===== config.mk =====
export PLATFORM = ihp-sg13g2
export DESIGN_NAME = uart_rx_check_flat
export DESIGN_NICKNAME = d
export VERILOG_FILES = /design/src/rtl/uart_pkg.sv /design/src/rtl/uart_rx_check_if.sv /design/src/rtl/sat_counter.sv /design/src/rtl/uart_rx_check.sv /design/src/flat_wrapper.sv
export SDC_FILE = /design/constraint.sdc
export NUM_CORES = 1
export LEC_CHECK = 0
export BUFFER_PORTS_ARGS = -buffer_cell sg13g2_buf_2
export CAP_MARGIN = 0
export CORE_ASPECT_RATIO = 0.75
export CORE_MARGIN = 30
export CORE_UTILIZATION = 24
export DETAILED_ROUTE_END_ITERATION = 8
export SYNTH_ARGS = -nofsm -noshare
export SYNTH_HDL_FRONTEND = slang
export SYNTH_HIERARCHICAL = 1
export SYNTH_SLANG_ARGS = --single-unit
export TNS_END_PERCENT = 30

===== constraint.sdc =====
create_clock -name sys_clk -period 4.1 [get_ports sys_clk]
set_input_delay 0.205 -clock sys_clk [delete_from_list [all_inputs] [get_ports sys_clk]]
set_output_delay 0.205 -clock sys_clk [all_outputs]
set_load 0.05 [all_outputs]

===== src/rtl/uart_pkg.sv =====
// Shared constants for the UART loopback link: checker state encoding,
// pattern base and timing so transmitter and checker stay consistent.
package uart_pkg;

    typedef enum logic {
        SEARCH = 1'b0,
        LOCKED = 1'b1
    } state_t;

    localparam logic [7:0]  PATTERN_BASE    = 8'h30;
    localparam int unsigned TX_PERIOD_CNT   = 10_000_000;
    localparam int unsigned TIMEOUT_DEFAULT = 2 * TX_PERIOD_CNT;
    localparam int unsigned CNT_W_DEFAULT   = 16;

endpackage


===== src/rtl/uart_rx_check_if.sv =====
// Byte strobe from the UART receiver plus the checker's status readout.
interface uart_rx_check_if #(
    parameter int unsigned CNT_W = 16
);
    logic             rx_done;
    logic [7:0]       rx_data;
    logic             clr;
    logic             locked;
    logic             err_pulse;
    logic             timeout;
    logic [CNT_W-1:0] ok_cnt;
    logic [CNT_W-1:0] err_cnt;
    logic [7:0]       last_data;

    modport master (
        output rx_done, rx_data, clr,
        input  locked, err_pulse, timeout, ok_cnt, err_cnt, last_data
    );

    modport slave (
        input  rx_done, rx_data, clr,
        output locked, err_pulse, timeout, ok_cnt, err_cnt, last_data
    );
endinterface


===== src/rtl/sat_counter.sv =====
// Up-counter that sticks at all-ones; clr has priority over inc.
module sat_counter #(
    parameter int unsigned WIDTH = 16
) (
    input  logic             clk,
    input  logic             rst_n,
    input  logic             inc,
    input  logic             clr,
    output logic [WIDTH-1:0] cnt
);

    always_ff @(posedge clk or negedge rst_n) begin
        if (!rst_n) begin
            cnt <= '0;
        end else if (clr) begin
            cnt <= '0;
        end else if (inc && (cnt != '1)) begin
            cnt <= cnt + WIDTH'(1);
        end
    end

endmodule


===== src/rtl/uart_rx_check.sv =====
// Loopback receive checker: locks onto the 0x30..0x3F pattern, counts good and
// bad bytes, times out on silent links and re-synchronises after error bursts.
module uart_rx_check
    import uart_pkg::*;
#(
    parameter logic [7:0]  BASE        = PATTERN_BASE,
    parameter int unsigned TIMEOUT_CNT = TIMEOUT_DEFAULT,
    parameter int unsigned RESYNC_ERRS = 3,
    parameter int unsigned CNT_W       = CNT_W_DEFAULT
) (
    input  logic            sys_clk,
    input  logic            sys_rst_n,
    uart_rx_check_if.slave  bus
);

    localparam int unsigned      GAP_W       = $clog2(TIMEOUT_CNT + 1);
    localparam logic [GAP_W-1:0] GAP_LAST    = GAP_W'(TIMEOUT_CNT - 1);
    localparam logic [3:0]       CONSEC_LAST = 4'(RESYNC_ERRS - 1);
    localparam logic [3:0]       BASE_HI     = BASE[7:4];

    state_t           state_q, state_d;
    logic [3:0]       exp_q, exp_d;
    logic [3:0]       consec_q, consec_d;
    logic [GAP_W-1:0] gap_q, gap_d;
    logic             ok_inc, err_inc, cnt_clr;
    logic             err_pulse_d, timeout_d;
    logic             locked_q, err_pulse_q, timeout_q;
    logic [7:0]       last_data_q;
    logic [CNT_W-1:0] ok_cnt, err_cnt;

    logic [3:0] rx_lo;
    logic       rx_hi_ok;
    assign rx_lo    = bus.rx_data[3:0];
    assign rx_hi_ok = (bus.rx_data[7:4] == BASE_HI);

    // Next-state, counter strobes and pulse decode
    always_comb begin
        state_d     = state_q;
        exp_d       = exp_q;
        consec_d    = consec_q;
        gap_d       = gap_q;
        ok_inc      = 1'b0;
        err_inc     = 1'b0;
        cnt_clr     = 1'b0;
        err_pulse_d = 1'b0;
        timeout_d   = 1'b0;

        if (bus.clr) begin
            state_d  = SEARCH;
            consec_d = '0;
            gap_d    = '0;
            cnt_clr  = 1'b1;
        end else begin
            case (state_q)
                SEARCH: begin
                    if (bus.rx_done && rx_hi_ok) begin
                        exp_d    = rx_lo + 4'd1;
                        consec_d = '0;
                        gap_d    = '0;
                        state_d  = LOCKED;
                    end
                end
                LOCKED: begin
                    if (bus.rx_done) begin
                        gap_d = '0;
                        if (rx_hi_ok && (rx_lo == exp_q)) begin
                            ok_inc   = 1'b1;
                            exp_d    = exp_q + 4'd1;
                            consec_d = '0;
                        end else begin
                            // Follow the received byte so a single slip costs one error
                            err_inc     = 1'b1;
                            err_pulse_d = 1'b1;
                            exp_d       = rx_lo + 4'd1;
                            if (consec_q == CONSEC_LAST) begin
                                consec_d = '0;
                                state_d  = SEARCH;
                            end else begin
                                consec_d = consec_q + 4'd1;
                            end
                        end
                    end else if (gap_q == GAP_LAST) begin
                        timeout_d   = 1'b1;
                        err_pulse_d = 1'b1;
                        err_inc     = 1'b1;
                        gap_d       = '0;
                        state_d     = SEARCH;
                    end else begin
                        gap_d = gap_q + GAP_W'(1);
                    end
                end
                default: state_d = SEARCH;
            endcase
        end
    end

    always_ff @(posedge sys_clk or negedge sys_rst_n) begin
        if (!sys_rst_n) begin
            state_q     <= SEARCH;
            exp_q       <= '0;
            consec_q    <= '0;
            gap_q       <= '0;
            locked_q    <= 1'b0;
            err_pulse_q <= 1'b0;
            timeout_q   <= 1'b0;
            last_data_q <= '0;
        end else begin
            state_q     <= state_d;
            exp_q       <= exp_d;
            consec_q    <= consec_d;
            gap_q       <= gap_d;
            locked_q    <= (state_d == LOCKED);
            err_pulse_q <= err_pulse_d;
            timeout_q   <= timeout_d;
            if (bus.rx_done) begin
                last_data_q <= bus.rx_data;
            end
        end
    end

    sat_counter #(.WIDTH(CNT_W)) u_ok_cnt (
        .clk   (sys_clk),
        .rst_n (sys_rst_n),
        .inc   (ok_inc),
        .clr   (cnt_clr),
        .cnt   (ok_cnt)
    );

    sat_counter #(.WIDTH(CNT_W)) u_err_cnt (
        .clk   (sys_clk),
        .rst_n (sys_rst_n),
        .inc   (err_inc),
        .clr   (cnt_clr),
        .cnt   (err_cnt)
    );

    assign bus.locked    = locked_q;
    assign bus.err_pulse = err_pulse_q;
    assign bus.timeout   = timeout_q;
    assign bus.ok_cnt    = ok_cnt;
    assign bus.err_cnt   = err_cnt;
    assign bus.last_data = last_data_q;

endmodule


===== src/flat_wrapper.sv =====
// flat-port wrapper written by rule: the top's interface ports become plain ports
module uart_rx_check_flat import uart_pkg::*;
#(
    parameter logic [7:0]  BASE        = PATTERN_BASE,
    parameter int unsigned TIMEOUT_CNT = TIMEOUT_DEFAULT,
    parameter int unsigned RESYNC_ERRS = 3,
    parameter int unsigned CNT_W       = CNT_W_DEFAULT
)
  (sys_clk, sys_rst_n, bus_rx_done, bus_rx_data, bus_clr, bus_locked, bus_err_pulse, bus_timeout, bus_ok_cnt, bus_err_cnt, bus_last_data);
  uart_rx_check_if #(.CNT_W(CNT_W)) bus_i ();
  input  logic sys_clk;
  input  logic sys_rst_n;
  input wire logic [$bits(bus_i.rx_done)-1:0] bus_rx_done;
  input wire logic [$bits(bus_i.rx_data)-1:0] bus_rx_data;
  input wire logic [$bits(bus_i.clr)-1:0] bus_clr;
  output wire logic [$bits(bus_i.locked)-1:0] bus_locked;
  output wire logic [$bits(bus_i.err_pulse)-1:0] bus_err_pulse;
  output wire logic [$bits(bus_i.timeout)-1:0] bus_timeout;
  output wire logic [$bits(bus_i.ok_cnt)-1:0] bus_ok_cnt;
  output wire logic [$bits(bus_i.err_cnt)-1:0] bus_err_cnt;
  output wire logic [$bits(bus_i.last_data)-1:0] bus_last_data;
  assign bus_i.rx_done = bus_rx_done;
  assign bus_i.rx_data = bus_rx_data;
  assign bus_i.clr = bus_clr;
  assign bus_locked = bus_i.locked;
  assign bus_err_pulse = bus_i.err_pulse;
  assign bus_timeout = bus_i.timeout;
  assign bus_ok_cnt = bus_i.ok_cnt;
  assign bus_err_cnt = bus_i.err_cnt;
  assign bus_last_data = bus_i.last_data;
  uart_rx_check #(.BASE(BASE), .TIMEOUT_CNT(TIMEOUT_CNT), .RESYNC_ERRS(RESYNC_ERRS), .CNT_W(CNT_W)) u_core (.sys_clk(sys_clk), .sys_rst_n(sys_rst_n), .bus(bus_i));
endmodule

===== ihp-sg13g2_excerpts/config.mk =====
# From ihp-sg13g2/config.mk (excerpt)
# A value set with ?= is a default, which the design's own settings replace.
export DONT_USE_CELLS += \
sg13g2_lgcp_1 \
sg13g2_sighold \
sg13g2_slgcp_1 \
sg13g2_dfrbp_2
export IO_PLACER_V ?= Metal2
export IO_PLACER_H ?= Metal3
export CORE_MARGIN ?= 17.5
export PLACE_DENSITY ?= 0.65
export MIN_ROUTING_LAYER    ?= Metal2
export MAX_ROUTING_LAYER    ?= Metal5

===== ihp-sg13g2_excerpts/tech.lef =====
# From ihp-sg13g2/lef/sg13g2_tech.lef (excerpt)
LAYER Metal1
  TYPE ROUTING ;
  DIRECTION HORIZONTAL ;
  PITCH 0.42 ;
  WIDTH 0.16 ;
END Metal1
LAYER Metal2
  TYPE ROUTING ;
  DIRECTION VERTICAL ;
  PITCH 0.48 ;
  WIDTH 0.20 ;
END Metal2
LAYER Metal3
  TYPE ROUTING ;
  DIRECTION HORIZONTAL ;
  PITCH 0.42 ;
  WIDTH 0.20 ;
END Metal3
LAYER Metal4
  TYPE ROUTING ;
  DIRECTION VERTICAL ;
  PITCH 0.48 ;
  WIDTH 0.20 ;
END Metal4
LAYER Metal5
  TYPE ROUTING ;
  DIRECTION HORIZONTAL ;
  PITCH 0.42 ;
  WIDTH 0.20 ;
END Metal5
# From ihp-sg13g2/lef/sg13g2_stdcell.lef (excerpt)
SITE CoreSite
  CLASS CORE ;
  SIZE 0.48 BY 3.78 ;
END CoreSite

===== ihp-sg13g2_excerpts/setRC.tcl =====
# From ihp-sg13g2/setRC.tcl (excerpt)
# kohm/um and pF/um, for estimates until the routed wires are extracted.
set_layer_rc -layer Metal2 -resistance 2.53519E-03 -capacitance 1.69121E-04
set_layer_rc -layer Metal3 -resistance 1.54329E-03 -capacitance 1.82832E-04
set_layer_rc -layer Metal4 -resistance 6.31424E-04 -capacitance 1.66454E-04
set_layer_rc -layer Metal5 -resistance 6.84051E-04 -capacitance 8.57431E-05
set_wire_rc -signal -resistance 2.07259E-03 -capacitance 1.73072E-04
set_wire_rc -clock -resistance 2.48603E-03 -capacitance 1.44812E-04

===== ihp-sg13g2_excerpts/cells.lib =====
/* Parts of the Liberty data used for synthesis and timing (excerpt, values as in the source).
   Cells: for some kinds of gate, the type with the most total area after synthesis. Some cells of
   the worst setup path after synthesis are included. Some of that path's arcs have their delay
   table, in full. Further tables are examples, with their first few index points only. Other cells,
   attributes and tables are omitted. */
/* ihp-sg13g2/lib/sg13g2_stdcell_typ_1p20V_25C.lib */
library (sg13g2_stdcell_typ_1p20V_25C) {
  delay_model : table_lookup;
  capacitive_load_unit (1,pf);
  leakage_power_unit : "1pW";
  time_unit : "1ns";
  voltage_unit : "1V";
  nom_temperature : 25;
  nom_voltage : 1.2;
  operating_conditions (sg13g2_stdcell_typ_1p20V_25C) {
    process : 1;
    temperature : 25;
    voltage : 1.2;
  }
  power_lut_template (POWER_7x7ds1) {
    variable_1 : input_transition_time;
    variable_2 : total_output_net_capacitance;
  }
  lu_table_template (TIMING_DELAY_7x7ds1) {
    variable_1 : input_net_transition;
    variable_2 : total_output_net_capacitance;
  }
  power_lut_template (passive_POWER_7x1ds1) {
    variable_1 : input_transition_time;
  }
  cell (sg13g2_a21oi_1) {
    area : 9.072;
    cell_leakage_power : 114.477;
    pin (Y) {
      direction : "output";
      function : "!((A1*A2)+B1)";
      timing () {
        related_pin : "A2";
        timing_sense : negative_unate;
        timing_type : combinational;
        cell_rise (TIMING_DELAY_7x7ds1) {
          index_1 ("0.0186, 0.0966, 0.174, 0.3294, 0.6408, 1.263, 2.5074");
          index_2 ("0.001, 0.0234, 0.039, 0.0648, 0.108, 0.18, 0.3");
          values ( \
            "0.0549455, 0.186451, 0.276798, 0.42621, 0.675843, 1.09195, 1.7847", \
            "0.0831245, 0.219637, 0.310125, 0.459486, 0.709508, 1.12567, 1.81979", \
            "0.100136, 0.247476, 0.338835, 0.488364, 0.738427, 1.15533, 1.84734", \
            "0.12236, 0.296557, 0.393826, 0.546295, 0.796906, 1.21322, 1.90683", \
            "0.149599, 0.375366, 0.487611, 0.654506, 0.914106, 1.33362, 2.02739", \
            "0.180584, 0.486707, 0.627909, 0.826543, 1.11728, 1.56075, 2.26428", \
            "0.221985, 0.635455, 0.826465, 1.08257, 1.43728, 1.94731, 2.70578" \
          );
        }
      }
      internal_power () {
        related_pin : "B1";
        rise_power (POWER_7x7ds1) {
          index_1 ("0.0186, 0.0966, 0.174");
          index_2 ("0.001, 0.0234, 0.039");
          values ( \
            "0.00220478, 0.00264468, 0.0026041", \
            "0.00214634, 0.00240001, 0.00244723", \
            "0.00229774, 0.00232475, 0.00238325" \
          );
        }
      }
    }
    pin (A1) {
      direction : "input";
      capacitance : 0.00301392;
    }
    pin (A2) {
      direction : "input";
      capacitance : 0.00304949;
    }
    pin (B1) {
      direction : "input";
      capacitance : 0.00287829;
    }
  }
  cell (sg13g2_and3_1) {
    area : 12.7008;
    pin (X) {
      direction : "output";
      function : "(A*B*C)";
      timing () {
        related_pin : "C";
        timing_sense : positive_unate;
        timing_type : combinational;
        cell_rise (TIMING_DELAY_7x7ds1) {
          index_1 ("0.0186, 0.0966, 0.174, 0.3294, 0.6408, 1.263, 2.5074");
          index_2 ("0.001, 0.0234, 0.039, 0.0648, 0.108, 0.18, 0.3");
          values ( \
            "0.102966, 0.178324, 0.22243, 0.294124, 0.413739, 0.612853, 0.944214", \
            "0.132, 0.208011, 0.252019, 0.323793, 0.443281, 0.642261, 0.973695", \
            "0.152779, 0.230248, 0.274508, 0.346346, 0.466001, 0.665074, 0.997022", \
            "0.18448, 0.264937, 0.309197, 0.381143, 0.500783, 0.699853, 1.03113", \
            "0.230182, 0.31692, 0.361601, 0.433694, 0.553215, 0.752401, 1.08406", \
            "0.288852, 0.39, 0.4359, 0.508476, 0.62829, 0.827051, 1.15799", \
            "0.366046, 0.489932, 0.541633, 0.617824, 0.73948, 0.938305, 1.27002" \
          );
        }
      }
    }
    pin (A) {
      direction : "input";
      capacitance : 0.00253572;
    }
    pin (B) {
      direction : "input";
      capacitance : 0.00251441;
    }
    pin (C) {
      direction : "input";
      capacitance : 0.00252248;
    }
  }
  cell (sg13g2_dfrbpq_1) {
    area : 48.9888;
    cell_leakage_power : 510.516;
    pin (Q) {
      direction : "output";
      function : "IQ";
    }
    pin (CLK) {
      direction : "input";
      capacitance : 0.00276968;
      internal_power () {
        rise_power (passive_POWER_7x1ds1) {
          index_1 ("0.0186, 0.0966");
          values ( \
            "0.0110468, 0.0106605" \
          );
        }
      }
    }
    pin (D) {
      direction : "input";
      capacitance : 0.00141962;
    }
    pin (RESET_B) {
      direction : "input";
      capacitance : 0.00508666;
    }
    ff (IQ,IQN) {
      clear : "RESET_B'";
      clocked_on : "CLK";
      next_state : "D";
    }
  }
  cell (sg13g2_nand3_1) {
    area : 9.072;
    pin (Y) {
      direction : "output";
      function : "!(A*B*C)";
      timing () {
        related_pin : "C";
        timing_sense : negative_unate;
        timing_type : combinational;
        cell_fall (TIMING_DELAY_7x7ds1) {
          index_1 ("0.0186, 0.0966, 0.174, 0.3294, 0.6408, 1.263, 2.5074");
          index_2 ("0.001, 0.0234, 0.039, 0.0648, 0.108, 0.18, 0.3");
          values ( \
            "0.0571511, 0.192513, 0.285443, 0.439264, 0.696317, 1.12471, 1.839", \
            "0.0828929, 0.223763, 0.317191, 0.471129, 0.728545, 1.15743, 1.87152", \
            "0.099889, 0.250183, 0.344842, 0.499122, 0.756678, 1.18554, 1.8998", \
            "0.123249, 0.295429, 0.395541, 0.55316, 0.811579, 1.24064, 1.95658", \
            "0.153729, 0.37037, 0.482429, 0.65214, 0.919915, 1.35218, 2.06685", \
            "0.191117, 0.4857, 0.621321, 0.817591, 1.11162, 1.56554, 2.29138", \
            "0.248953, 0.650458, 0.832689, 1.07665, 1.42319, 1.93123, 2.70611" \
          );
        }
      }
    }
    pin (A) {
      direction : "input";
      capacitance : 0.00287977;
    }
    pin (B) {
      direction : "input";
      capacitance : 0.00300949;
    }
    pin (C) {
      direction : "input";
      capacitance : 0.00297917;
    }
  }
  cell (sg13g2_o21ai_1) {
    area : 9.072;
    cell_leakage_power : 126.64;
    pin (Y) {
      direction : "output";
      function : "!((A1+A2)*B1)";
    }
    pin (A1) {
      direction : "input";
      capacitance : 0.00337155;
    }
    pin (A2) {
      direction : "input";
      capacitance : 0.0033406;
    }
    pin (B1) {
      direction : "input";
      capacitance : 0.00320963;
    }
  }
}

[Word-level counts from Yosys, hierarchy flattened]
Index checks and enable logic that the tools add are counted.
Word-level totals
  flip-flop bits (word level): 76
  bits in latches: 0
  memory bits (writable): 0
  ROM bits: 0
  input port bits: 12
  output and inout port bits: 43
  word-level logic and storage cells: 74
  memories: 0
Operators by class
  add/subtract/negate cells: 6
  multipliers: 0
  divide/modulo/power cells: 0
  magnitude comparators: 0
  eq/ne operators: 10
  shifts and indexed selects: 0
  muxes and demuxes: 39
  bitwise gates (word level): 2
  reductions and logical operators: 8
Operator list (number)
  $mux W25: 4
  $mux W16: 4
  $pmux W25 S2: 1
  $add A16 B1 Y16 const B: 2
  $mux W4: 8
  $ne A16 B16 Y1 const B: 2
  $add A25 B1 Y25 const B: 1
  $eq A25 B25 Y1 const B: 1
  $mux W1: 19
  $pmux W4 S2: 2
  $add A4 B1 Y4 const B: 3
  $eq A4 B2 Y1 const B: 2
  $eq A4 B4 Y1: 1
  $logic_and A1 B1 Y1: 4
  $reduce_bool A2 Y1: 2
  $ne A3 B2 Y1 const B: 1
  $ne A3 B3 Y1 const B: 1
  $reduce_and A3 Y1: 1
  $ne A2 B1 Y1 const B: 1
  $ne A2 B2 Y1 const B: 1
  $not A1 Y1: 2
  $pmux W1 S2: 1
  $reduce_and A2 Y1: 1

[Depth between registers and ports, before layout]
  word-level depth: 9
  gate-level depth with buffers: 8
  gate-level depth less buffers: 8

[Hierarchy]
The synthesis kept the hierarchy.
By module, submodules not included
  uart_rx_check: instances 1, cells an instance 262, area each 4349.0 µm², sequential area each 2155.5 µm²
  sat_counter: instances 2, cells an instance 89, area each 1466.0 µm², sequential area each 783.8 µm²

[Least setup slack after synthesis]
Ideal clock, no wire load.
  kind: reg-to-reg
  start point: register u_core.gap_q[0]
  end point: register u_core.u_err_cnt.cnt[13]
  setup time: 0.122 ns
  data arrival time: 1.787 ns
  required time: 3.978 ns
  slack: 2.191 ns
  stages on the path, launching flop included: 9
  path buffers: 0
  clock period less this slack: 1.909 ns
  path through: dfrbpq_1 nand4_1 nor3_2 nand4_1 a21oi_1 nand3_1 nor4_2 and3_1 mux2_1
On the way
  cells in the longest elaborated chain, start to end: 7
Ends and longest elaborated chain
  start: declaration: line uart_rx_check.sv:24  | logic [GAP_W-1:0] gap_q, gap_d;
  start signal: assignment: line uart_rx_check.sv:111  | gap_q <= gap_d;
  $eq A25 B25 Y1: line uart_rx_check.sv:82  | end else if (gap_q == GAP_LAST) begin
  $mux W1: line uart_rx_check.sv:82
  $mux W1: line uart_rx_check.sv:64  | if (bus.rx_done) begin
  $mux W1: line uart_rx_check.sv:54  | case (state_q)
  $mux W1: line uart_rx_check.sv:48  | if (bus.clr) begin
  via u_core.err_inc: line uart_rx_check.sv:25  | logic ok_inc, err_inc, cnt_clr;
  $logic_and A1 B1 Y1: line sat_counter.sv:17  | end else if (inc && (cnt != '1)) begin
  $reduce_bool A2 Y1 (no source line)
  end signal: assignment: line sat_counter.sv:18  | cnt <= cnt + WIDTH'(1);
  end: declaration: line sat_counter.sv:9  | output logic [WIDTH-1:0] cnt
The timed path passes the listed nets, and every way through them passes these cells.
A chain may end at the register's enable or synchronous reset.

[Final worst setup path]
  start point: register u_core.exp_q[2]
  end point: register u_core.u_ok_cnt.cnt[13]
On the way
  cells in the longest elaborated chain, start to end: 8
Ends and longest elaborated chain
  start: declaration: line uart_rx_check.sv:22  | logic [3:0] exp_q, exp_d;
  start signal: assignment: line uart_rx_check.sv:109  | exp_q <= exp_d;
  $eq A4 B4 Y1: line uart_rx_check.sv:66  | if (rx_hi_ok && (rx_lo == exp_q)) begin
  $logic_and A1 B1 Y1: line uart_rx_check.sv:66
  $mux W1: line uart_rx_check.sv:66
  $mux W1: line uart_rx_check.sv:64
  $mux W1: line uart_rx_check.sv:54
  $mux W1: line uart_rx_check.sv:48
  via u_core.ok_inc: line uart_rx_check.sv:25
  $logic_and A1 B1 Y1: line sat_counter.sv:17
  $reduce_bool A2 Y1 (no source line)
  end signal: assignment: line sat_counter.sv:18
  end: declaration: line sat_counter.sv:9
The timed path passes the listed nets, and every way through them passes these cells.

[The excerpt's cells in the synthesized netlist]
Cells by type
  dfrbpq_1: number 76, area 3723.1 µm²
  a21oi_1: number 51, area 462.7 µm²
  o21ai_1: number 49, area 444.5 µm²
  nand3_1: number 29, area 263.1 µm²
  and3_1: number 5, area 63.5 µm²
  other types (25): number 230, area 2324.1 µm²
  all cells: number 440, area 7281.1 µm²

[Worst setup path after synthesis, arc by arc]
Ideal clock, no wire load.
Start of the path
  kind: reg-to-reg
  launch clock arrival: 0.0000 ns
Arcs
  dfrbpq_1: pins CLK->Q, edges rise->rise, input slew 0.0000 ns, load capacitance 0.0236 pF, cell delay 0.2130 ns, output arrival 0.2130 ns
  nand4_1: pins B->Y, edges rise->fall, input slew 0.1040 ns, load capacitance 0.0205 pF, cell delay 0.2598 ns, output arrival 0.4728 ns
  nor3_2: pins B->Y, edges fall->rise, input slew 0.2554 ns, load capacitance 0.0115 pF, cell delay 0.1675 ns, output arrival 0.6404 ns
  nand4_1: pins B->Y, edges rise->fall, input slew 0.1376 ns, load capacitance 0.0061 pF, cell delay 0.1504 ns, output arrival 0.7908 ns
  a21oi_1: pins A2->Y, edges fall->rise, input slew 0.1158 ns, load capacitance 0.0168 pF, cell delay 0.1854 ns, output arrival 0.9762 ns
  nand3_1: pins C->Y, edges rise->fall, input slew 0.1710 ns, load capacitance 0.0170 pF, cell delay 0.2063 ns, output arrival 1.1825 ns
  nor4_2: pins A->Y, edges fall->rise, input slew 0.1964 ns, load capacitance 0.0180 pF, cell delay 0.2604 ns, output arrival 1.4429 ns
  and3_1: pins C->X, edges rise->rise, input slew 0.2230 ns, load capacitance 0.0081 pF, cell delay 0.1877 ns, output arrival 1.6305 ns
  mux2_1: pins S->X, edges rise->fall, input slew 0.0582 ns, load capacitance 0.0014 pF, cell delay 0.1568 ns, output arrival 1.7873 ns
End of the path
  data arrival time: 1.7873 ns
  required time: 3.9780 ns
  slack: 2.1907 ns

==> reports/metrics.yaml <==
sta:
  fin_crit_ns: 2.276
  period_share: 0.5552
  worst_pin_slew_ns: 0.6106
  hold_violations: 0
  finalSetupTns_ns: 0
  skew_ns: 0.003065
  drv_slew: 0
  drv_fanout: 1
  setup_violations: 0
  holdWs_ns: 0.1050
  rsz0062_at_grt: "false"
  fmaxAchievable_mhz: 439.3
  slew_headroom: 0.7565
pwr:
  peakVddDrop_uv: 2861
  clkPwrFrac: 0.428
  p_sw_frac: 0.1565
  power_density_nw_per_um2: 225.1
  switchingPower_uw: 305.0
  pwr-share-comb: 0.040
  p_seq_frac: 0.531
  p_int_mw: 1.642
  leakagePower_nw: 1347
  finalPower_mw: 1.949
yosys:
  syn_inst: 440
  synth-seq-area-share: 0.5113
  syn_nets: 452
  ys_warn_count: 6
  ys_ff_latch: 76
  yosysUniqueCellTypes: 30
  synthesis.area_um2: 7281
  syn_avg_cell_area_um2: 16.55
placed_design:
  hpwl_mm: 11.63
  io_buffer_count: 54
  place_area_um2: 7887
  placed_cells: 510
  place_congestion: 0.5059
route:
  drtIter0Drc: 192
  wl_mm: 15.07
  ant_nets: 0
  drc: 0
  vias: 3530
  routedWlPerCell_um: 28.39
  first_pass_iters: 4
  avgViaCountPerCell: 6.648
worst_setup_path:
  path_cells: "xnor2_1 -> nand4_1 -> nor4_1 -> nand3_1 -> nor4_2 -> and3_1 -> mux2_1"
  crit_fanout: 6
  crit_slowest_cell: "nor4_1"
  ff2ff_path_depth: 7
  cp-end-kind: "flip-flop"
  cp_slowest_stage_delay_ns: 0.56
  required_ns: 4.28
  critPathLaunchType: "flip-flop"
  critPathKind: "reg -> reg"
  path_depth: 7
  crit_family: "simple AND/OR/NAND/NOR gates"
  cp.arrival_ns: 2.45
  crit_buf_inv: 0
cts:
  cts_buffers: 17
  cts_setup_buffers: 0
  clk_latency_ns: 0.29
  htree_levels: 4
  hold_buffers: 0
  cts.sinks: 76
  cts_resized: 0
  cts_tree: "built"
  clk_path_buf_depth: 2
  root_buffer: "buf_8"
  clkTransAtPathRegs_ns: 0.03
cells_and_area:
  mostFrequentLayoutCell: "dfrbpq_1"
  layout-drive-gt1-share: 0.1469
  antenna_cells: 0
  final_cells: 531
  layout_common_cells: "dfrbpq_1, buf_2, a21oi_1"
  area_growth_pct: 18.91
  fin_area_um2: 8658
  final_nets: 541
outcome:
  violations: "fanout limit"
  status: "finished, violations left"
flow_run:
  drv_cap: 0
global_route:
  grt.overflow.total: 0
  grt_pass1_vias: 3597
  antenna_found_initial: 0
  grt_max_degree: 17
  grt_pass1_wl_mm: 23.49
  grt_use_total: 0.03665
floorplanning:
  rows: 39
  coreArea_um2: 29580
  die_x_um: 261.1
  n_tap_cell: 0
  die_height_um: 210.8
  io_pins: 55
  dieArea_um2: 55060
  start_util: 0.2462
hold_path:
  hp-class: "in -> async"
## through the flow
stage	util	setup WS, ns
final	0.2927	1.824
after global routing	0.2927	1.570
after CTS	0.2927	1.758
after detailed placement	0.2667	1.653
after global placement	0.2667	1.780
after floorplan	-	2.191
## registers in the layout, summed over array words and instances (netlist names)
name and count:
u_core/gap_q 25, u_core/u_ok_cnt/cnt 16, u_core/bus.last_data 8, u_core/bus.locked 1
u_core/exp_q 4, u_core/u_err_cnt/cnt 16, u_core/bus.err_pulse 1, u_core/bus.timeout 1
u_core/consec_q 4
## path summary, 6_finish.rpt
path / from / endpoint / slack, ns
worst max-delay path: u_core/exp_q[2] / u_core/u_ok_cnt/cnt[13] / 1.82
worst min-delay path: sys_rst_n / u_core/u_err_cnt/cnt[2] / 0.11
worst max register to register: u_core/exp_q[2] / u_core/u_ok_cnt/cnt[13] / 1.82
worst min register to register: u_core/u_ok_cnt/cnt[11] / u_core/u_ok_cnt/cnt[11] / 0.30
max in group asynchronous: sys_rst_n / u_core/u_ok_cnt/cnt[1] / 3.05
min in group sys_clk: bus_rx_data[6] / u_core/bus.last_data[6] / 0.12
## final cells by class
cell class                 instances  area (um2)
multi-input combinational        333        3375
timing repair buffer              78       664.1
clock buffer                      17       749.3
clock inverter                     4       21.77
inverter                          23       125.2
fill                            1990       20920
sequential                        76        3723
## layer usage
layer / track usage / wire (um) / vias up
Metal5: 0 / 4 / -
Metal4: 0 / 181 / 2
Metal3: 0.06644 / 7487 / 51
Metal2: 0.08147 / 7400 / 1624
Metal1: - / - / 1853
## cell families (layout without fill, tap and decap cells)
group,count (synthesis),count (layout),synth area share
flops,76,76,0.5113
xor+xnor,10,10,0.01994
mux,15,15,0.03738
simple gates,197,197,0.2624
buf+inv,31,122,0.02517
compound gates,111,111,0.1438
## power groups by stage
stage                     Sequential, mW  Combinational, mW  Clock (mW)
after floorplan                     1.06             0.0323           0
after CTS                           1.04             0.0804       0.846
after detailed placement            1.04             0.0807           0
after global placement              1.04             0.0787           0
after global routing                1.04             0.0857       0.880
final                               1.04             0.0783       0.835
## synth_stat cells
library cell | instances | area [um2]
nor2_2 | 1 | 10.89
mux2_1 | 15 | 272.2
buf_1 | 8 | 58.06
nand2b_1 | 4 | 36.29
nand4_1 | 23 | 250.4
a21oi_1 | 51 | 462.7
inv_1 | 23 | 125.2
nor2_1 | 27 | 196.0
nand3b_1 | 2 | 25.40
or2_1 | 7 | 63.50
nor4_2 | 4 | 87.09
a221oi_1 | 2 | 29.03
nor2b_1 | 11 | 99.79
nor3_1 | 27 | 244.9
o21ai_1 | 49 | 444.5
nor4_1 | 5 | 54.43
xor2_1 | 2 | 29.03
and2_1 | 9 | 81.65
dfrbpq_1 | 76 | 3723
a21o_1 | 5 | 63.50
and3_1 | 5 | 63.50
and4_1 | 13 | 188.7
or3_1 | 2 | 25.40
a21oi_2 | 1 | 14.52
or4_1 | 1 | 14.52
nor3_2 | 1 | 16.33
a22oi_1 | 3 | 32.55
nand3_1 | 29 | 263.1
nand2_1 | 26 | 188.7
xnor2_1 | 8 | 116.1
Note: power is estimated with default switching activity, not from simulation.
